## config.mk

```make
export PLATFORM = asap7
export DESIGN_NAME = imem_loader
export DESIGN_NICKNAME = d
export VERILOG_FILES = /design/src/rtl/imem_loader.sv
export SDC_FILE = /design/constraint.sdc
export NUM_CORES = 2
export LEC_CHECK = 0
export ABC_CLOCK_PERIOD_IN_PS = 580
export BUFFER_PORTS_ARGS = -buffer_cell BUFx2_ASAP7_75t_R
export CAP_MARGIN = 20
export CELL_PAD_IN_SITES_DETAIL_PLACEMENT = 1
export CELL_PAD_IN_SITES_GLOBAL_PLACEMENT = 1
export CORE_MARGIN = 0.75
export CORE_UTILIZATION = 46
export CORNER = WC
export DETAILED_ROUTE_END_ITERATION = 6
export GPL_ROUTABILITY_DRIVEN = 1
export PLACE_DENSITY_LB_ADDON = 0.1
export SYNTH_ARGS = -nofsm -noshare
export SYNTH_HDL_FRONTEND = slang
export SYNTH_SLANG_ARGS = --single-unit
```

## constraint.sdc

```tcl
# times in ps, capacitances in fF
create_clock -name clock -period 580 [get_ports clock]
set_clock_uncertainty 20 [all_clocks]
set_input_delay 87 -clock clock [delete_from_list [all_inputs] [get_ports clock]]
set_output_delay 87 -clock clock [all_outputs]
set_load 0.5 [all_outputs]
```

## src/rtl/imem_loader.sv

```systemverilog
// Instruction memory with a byte-stream program loader and a CPU read port; IDLE/LOAD/RUN/ERR FSM.
// Reads have zero-cycle latency; loader backpressure is via wr_ready. Optional checksum gate: IMEM_LOADER_CHECKSUM_EN.
module imem_loader #(
    parameter int         DEPTH = 256,
    parameter logic [7:0] NOP   = 8'h00
) (
    input  logic       clock,
    input  logic       clear,
    input  logic       load_start,
    input  logic       wr_valid,
    input  logic [7:0] wr_data,
    input  logic       wr_last,
    output logic       wr_ready,
    input  logic [7:0] read_address,
    output logic [7:0] instruction,
    output logic       cpu_run,
    output logic [8:0] load_count,
    output logic       overflow_err
`ifdef IMEM_LOADER_CHECKSUM_EN
    ,
    input  logic [7:0] expected_sum,
    output logic [7:0] checksum,
    output logic       checksum_ok
`endif
);

    typedef enum logic [1:0] {IDLE, LOAD, RUN, ERR} state_t;

    localparam logic [8:0] DEPTH_CNT = 9'(DEPTH);

    state_t     state_q, state_d;
    logic [8:0] load_count_q, load_count_d;
    logic [7:0] mem [DEPTH];
    logic       hs;
`ifdef IMEM_LOADER_CHECKSUM_EN
    logic [7:0] checksum_q, checksum_d;
`endif

    assign hs         = wr_valid & wr_ready;
    assign load_count = load_count_q;

    always_ff @(posedge clock or posedge clear) begin
        if (clear) begin
            state_q      <= IDLE;
            load_count_q <= '0;
`ifdef IMEM_LOADER_CHECKSUM_EN
            checksum_q   <= '0;
`endif
        end else begin
            state_q      <= state_d;
            load_count_q <= load_count_d;
`ifdef IMEM_LOADER_CHECKSUM_EN
            checksum_q   <= checksum_d;
`endif
        end
    end

    // Program storage is deliberately not reset.
    always_ff @(posedge clock) begin
        if (hs) begin
            mem[load_count_q[7:0]] <= wr_data;
        end
    end

    always_comb begin
        state_d      = state_q;
        load_count_d = load_count_q;
`ifdef IMEM_LOADER_CHECKSUM_EN
        checksum_d   = checksum_q;
`endif
        case (state_q)
            LOAD: begin
                if (load_start) begin
                    load_count_d = '0;
`ifdef IMEM_LOADER_CHECKSUM_EN
                    checksum_d   = '0;
`endif
                end else if (hs) begin
                    load_count_d = load_count_q + 9'd1;
`ifdef IMEM_LOADER_CHECKSUM_EN
                    checksum_d   = checksum_q + wr_data;
`endif
                    if (wr_last) begin
                        state_d = RUN;
                    end
                end else if (load_count_q == DEPTH_CNT) begin
                    state_d = ERR;
                end
            end
            default: begin
                if (load_start) begin
                    state_d      = LOAD;
                    load_count_d = '0;
`ifdef IMEM_LOADER_CHECKSUM_EN
                    checksum_d   = '0;
`endif
                end
            end
        endcase
    end

    always_comb begin
        wr_ready     = (state_q == LOAD) && !load_start && (load_count_q < DEPTH_CNT);
        overflow_err = (state_q == ERR);
        instruction  = NOP;
        if ((state_q == RUN) && ({1'b0, read_address} < load_count_q)) begin
            instruction = mem[read_address];
        end
`ifdef IMEM_LOADER_CHECKSUM_EN
        checksum    = checksum_q;
        checksum_ok = (state_q == RUN) && (checksum_q == expected_sum);
        cpu_run     = checksum_ok;
`else
        cpu_run     = (state_q == RUN);
`endif
    end

endmodule

```

== Word-level counts from Yosys, hierarchy flattened ==
Memories as Yosys holds them, arrays and structs flattened.
Cells that the tools add are included.

* Add/sub/neg operators: 1
* Magnitude comparators: 2
* Eq/ne operators: 6
* Mux-type cells: 13
* Bitwise operators: 1
* Reductions and logical operators: 9

{| class="wikitable"
|+ Operator list
! cell !! count
|-
| $mux W9 || 4
|-
| $mux W2 || 6
|-
| $add A9 B1 Y9 const B || 1
|-
| $eq A9 B9 Y1 const B || 1
|-
| $lt A8 B9 Y1 || 1
|-
| $lt A9 B9 Y1 const B || 1
|-
| $mux W8 || 1
|-
| $eq A2 B2 Y1 const B || 2
|-
| $reduce_and A4 Y1 || 1
|-
| $reduce_bool A2 Y1 || 2
|-
| $logic_and A1 B1 Y1 || 3
|-
| $ne A3 B3 Y1 const B || 1
|-
| $reduce_bool A3 Y1 || 1
|-
| $eq A2 B1 Y1 const B || 1
|-
| $mux W1 || 2
|-
| $ne A2 B2 Y1 const B || 1
|-
| $reduce_and A2 Y1 || 1
|-
| $and A1 B1 Y1 || 1
|-
| $logic_not A1 Y1 || 1
|}

* Flip-flop bits (word level): 11
* RAM bits: 2048
* Bits of input ports: 21
* Output and inout bits: 20
* Logic and storage cells: 35
* Memories: 1

{| class="wikitable"
|+ Memories
! memory !! depth !! bits a word !! rd ports !! clocked after Yosys merged registers in !! wr ports !! RTL line !! RTL
|-
| mem || 256 || 8 || 1 || 0 || 1 || 33 || <nowiki>logic [7:0] mem [DEPTH];</nowiki>
|}

== Longest topological paths before layout ==
* Depth in word-level cells: 7
* Depth in mapped cells: 11
* Gate-level depth less buffers: 7

== Worst setup path before layout ==
No wires, ideal clock.

* Kind: input to output
* From: in read_address[1]
* To: out instruction[1]
* Arrival time: 509.9 ps
* Required time: 473.0 ps
* Setup slack: -36.9 ps
* Stages on the path: 10
* Buffers on the path: 3
* Path through: BUFx3 INVx2 BUFx2 BUFx2 OA211x2 OA21x2 OA221x2 OA33x2 OA221x2 AO22x2

* Word-level cells in the longest chain between the ends: 3
* Elaborated cells on any way between the ends: 4
* Those cells by class: 1 x order compare; 1 x mux; 1 x reduce/logical; 1 x memory

{| class="wikitable"
|+ RTL lines
! item !! RTL line !! RTL
|-
| start: declaration || 14 || <nowiki>input logic [7:0] read_address,</nowiki>
|-
| branches (longest 2 deep; another with $mem_v2 Z256 W8) || - ||
|-
| $mux W8 (*) || 106 || <nowiki>if ((state_q == RUN) && ({1'b0, read_address} < load_count_q)) begin</nowiki>
|-
| end: declaration || 15 || <nowiki>output logic [7:0] instruction,</nowiki>
|}

Mark *: on every way between the ends.

== Final worst setup path ==
* From: in read_address[1]
* To: out instruction[7]

Same word-level chain as after synthesis.

==> metrics.txt <==
vias per inst 8.59; HP Class input port to async pin; Die Width 57.3 microns; post-route ant nets 0; worst r2r path cells 12; syn_area_per_cell 0.126 sq um; Worst Setup End Kind output pin; CP most frequent cell OA221x2; CP Buf/Inv Count 3; RR Startpoint state_q[0]; Fill cells 20285; total routed wirelength around 43 mm; CTS tree built; cell area after layout around 1600 sq um; Worst R2R Setup Slack -37 ps; post-placement cell area around 1500 sq um; fin crit period 797 ps; DRC Markers 0; most common library cells after synthesis DFFHQNx1 (2048), NAND2x1 (1865), AO21x1 (1526); Top Ports 41; Total Power around 0.0074 W; leading post-synthesis cells by cell area DFFHQNx1 (42%), NAND2x1 (11%), OA21x2 (9.5%); synth unique cells 40; final setup margin -217 ps; placed cell count approximately 12000; fin. max-slew vios 0; Vias 107651; drt first pass iters 5; area of the multi-input gates 711 sq um; DIE AREA 3280 sq um; H-Tree Depth 3; startpoint types input port; DR WL/cell 3.40 microns; Max Fclk 1260 MHz; largest net degree at the start of global routing 63; Max FO, Critical Path between 40 and 50; P_leak 22300 nW; RSZ-0062 raised after global routing true; Worst Tran Pin Value 262 ps; YS warnings 1; Area growth, synth to finish 10.9%; row cnt 206; post-synthesis compound-gate area fraction 0.282; register area share after synthesis 0.421; RR Endpoint mem[156][7]; final std cells w/o fill 12532; clock root cell BUFx16f; Worst-Skew Late Latency 175 ps; DR iter-0 viols 2618; Slew HR 0.180; Final HPWL DP 28.6 mm; CTS Buf Count ~120; clock-pin transition on the worst setup and hold timing paths 23 ps; post-synthesis adder-cell area fraction 0; failing checks setup timing; max cap viols 0; Yosys top cell area share 0.418; Arrival @ worst endpoint just under 700 ps; DIE HEIGHT about 57 microns; delay-heaviest family, CP compound AO/OA/AOI/OAI gates; GRT Overall Usage 0.148; xor/xnor share of the synthesized area 0.000224; Crit-path slowest cell OA211x2; cell breakdown of the critical path BUFx8 -> BUFx5 -> OA211x2 -> OA21x2 -> OA221x2 -> OA33x2 -> OA221x2 -> AO22x2 -> BUFx3; share of cells above drive strength 1 0.331; final-report setup violation count a little under 800; status finished with violations; synthesized area 1430 sq um; register area about 600 sq um; CP Class input port to output pin; maximum VDD drop 3080 uV; final core utilization 0.512; core area ~3100 sq um; count leader, synth DFFHQNx1; largest area contributor in the netlist DFFHQNx1; Synth Register Bits ~2000; fin nets 11832; Initial Utilization 0.461; Tcrit/Tclk final 1.37; Critical Path RT 473 ps; grt ovf 0; Largest stage delay, worst path between 90 and 100 ps; largest family of logic cells by synthesized area compound AO/OA/AOI/OAI gates; synthesized netlist cell count 11320; top_reg_cell synth DFFHQNx1; number of I/O port buffers 40; CTS sink cnt around 2000; first-pass GRT wire length 59.8 mm; ANT cells 0; dpl ws -235 ps; CTS Buffer Depth 4; vias in the first global route 95384; gpl congestion 0.595; PwrDens 4680 nW/um^2; Post-synth ARST share 0.00534; Hold Fails Final Rpt 0; simple-gate area share of the yosys netlist 0.209
-- worst reg2reg max path: cells and delay by family (launching register included) --
family | cells | stage delay (ps)
buffers and inverters | 7 | 239
and+or+nand+nor | 4 | 204
AOI/OAI and AO/OA | 1 | 26
DFF | 1 | 93
-- layout by cell type (no fill, tap or decap), types with 8 or more instances in the layout --
| cell type | synthesis | layout |
|---|---|---|
| BUFx24 | 0 | 135 |
| OA221x2 | 112 | 112 |
| AOI211x1 | 52 | 52 |
| AND2x2 | 71 | 64 |
| INVx3 | 0 | 29 |
| BUFx5 | 0 | 51 |
| INVx1 | 940 | 936 |
| BUFx8 | 0 | 11 |
| BUFx4f | 32 | 41 |
| BUFx4 | 0 | 11 |
| AO22x2 | 8 | 8 |
| TIEHIx1 | 1 | 11 |
| OA21x2 | 1332 | 1332 |
| OR2x2 | 55 | 55 |
| BUFx3 | 111 | 175 |
| BUFx10 | 0 | 28 |
| NAND2x2 | 0 | 103 |
| OA211x2 | 525 | 525 |
| NAND2x1 | 1865 | 1771 |
| AO221x1 | 193 | 193 |
| OA33x2 | 48 | 48 |
| BUFx2 | 944 | 864 |
| NOR2x1 | 458 | 457 |
| BUFx12f | 4 | 40 |
| BUFx16f | 0 | 11 |
| AND3x1 | 944 | 938 |
| DFFHQNx1 | 2048 | 2048 |
| AO21x1 | 1526 | 1525 |
| DFFASRHQNx1 | 11 | 11 |
| BUFx6f | 8 | 272 |
-- sequential cells by signal, summed over array words and instances, names as in the netlist --
| signal | flops |
|---|---|
| mem | 2048 |
| load_count | 9 |
| state_q | 2 |
-- per-stage QoR --
stage          hold slack, ps  setup TNS, ps
6_report                 29.5         -13070
3_3_place_gp             76.0          -2693
5_1_grt                  15.2         -29956
3_5_place_dp             76.2          -3467
4_1_cts                  3.55          -1757
2_1_floorplan            55.9           -189
-- per-layer routing --
layer	vias up	share of wire	GRT usage	wire, microns
M7	-	0	0	0
M6	0	0	0	0
M5	0	0.017	0.0183	745
M4	405	0.093	0.0259	3980
M3	5677	0.50	0.313	21200
M2	62440	0.39	0.359	16700
M1	39129	-	-	-
-- worst max-delay path by stage --
stage	endpoint	from	cells after the start	slack (ps)
2_1_floorplan	instruction[1]	read_address[0]	11	-24
3_3_place_gp	instruction[5]	read_address[0]	12	-232
3_5_place_dp	instruction[5]	read_address[0]	12	-235
4_1_cts	instruction[6]	mem[181][6]	8	-219
5_1_grt	instruction[2]	mem[242][2]	8	-217
6_report	instruction[7]	read_address[1]	9	-217
-- kinds of logic (layout without fill, tap and decap cells) --
group / count (synthesis) / count (layout)
buffers and inverters: 2041 / 2614
DFF: 2059 / 2059
other: 1 / 11
and+or+nand+nor: 3409 / 3418
AOI/OAI and AO/OA: 3808 / 3808
xor gates and xnor gates: 2 / 2
-- final cells by class --
cell class              count  share of cell area
clock inverters            33             0.00178
repair buffers           1445              0.0893
well taps                 620              0.0114
multi-input cells        7228               0.448
tie cells                  11            0.000303
clock buffers             194              0.0434
inverters                 942              0.0262
flip-flops and latches   2059               0.379
-- report_power, final --
group / internal, W / total (W) / switching [W]
Sequential: 0.00334 / 0.00336 / 0.0000119
Clock: 0.00210 / 0.00335 / 0.00124
Combinational: 0.000289 / 0.000720 / 0.000416
Total: 0.00573 / 0.00742 / 0.00167
-- what timing repair did --
| action | 4_1_cts | 5_1_grt |
|---|---|---|
| cloned | 0 | 31 |
| setup buffers | 15 | 65 |
| gates resized for setup | 36 | 304 |
| pin swaps | 62 | 30 |
| hold endpoints to repair | 272 | 0 |
| endpoints found under the setup margin | 118 | 538 |
| hold buffers | 39 | 0 |
Note: power is estimated with default switching activity, not from simulation.
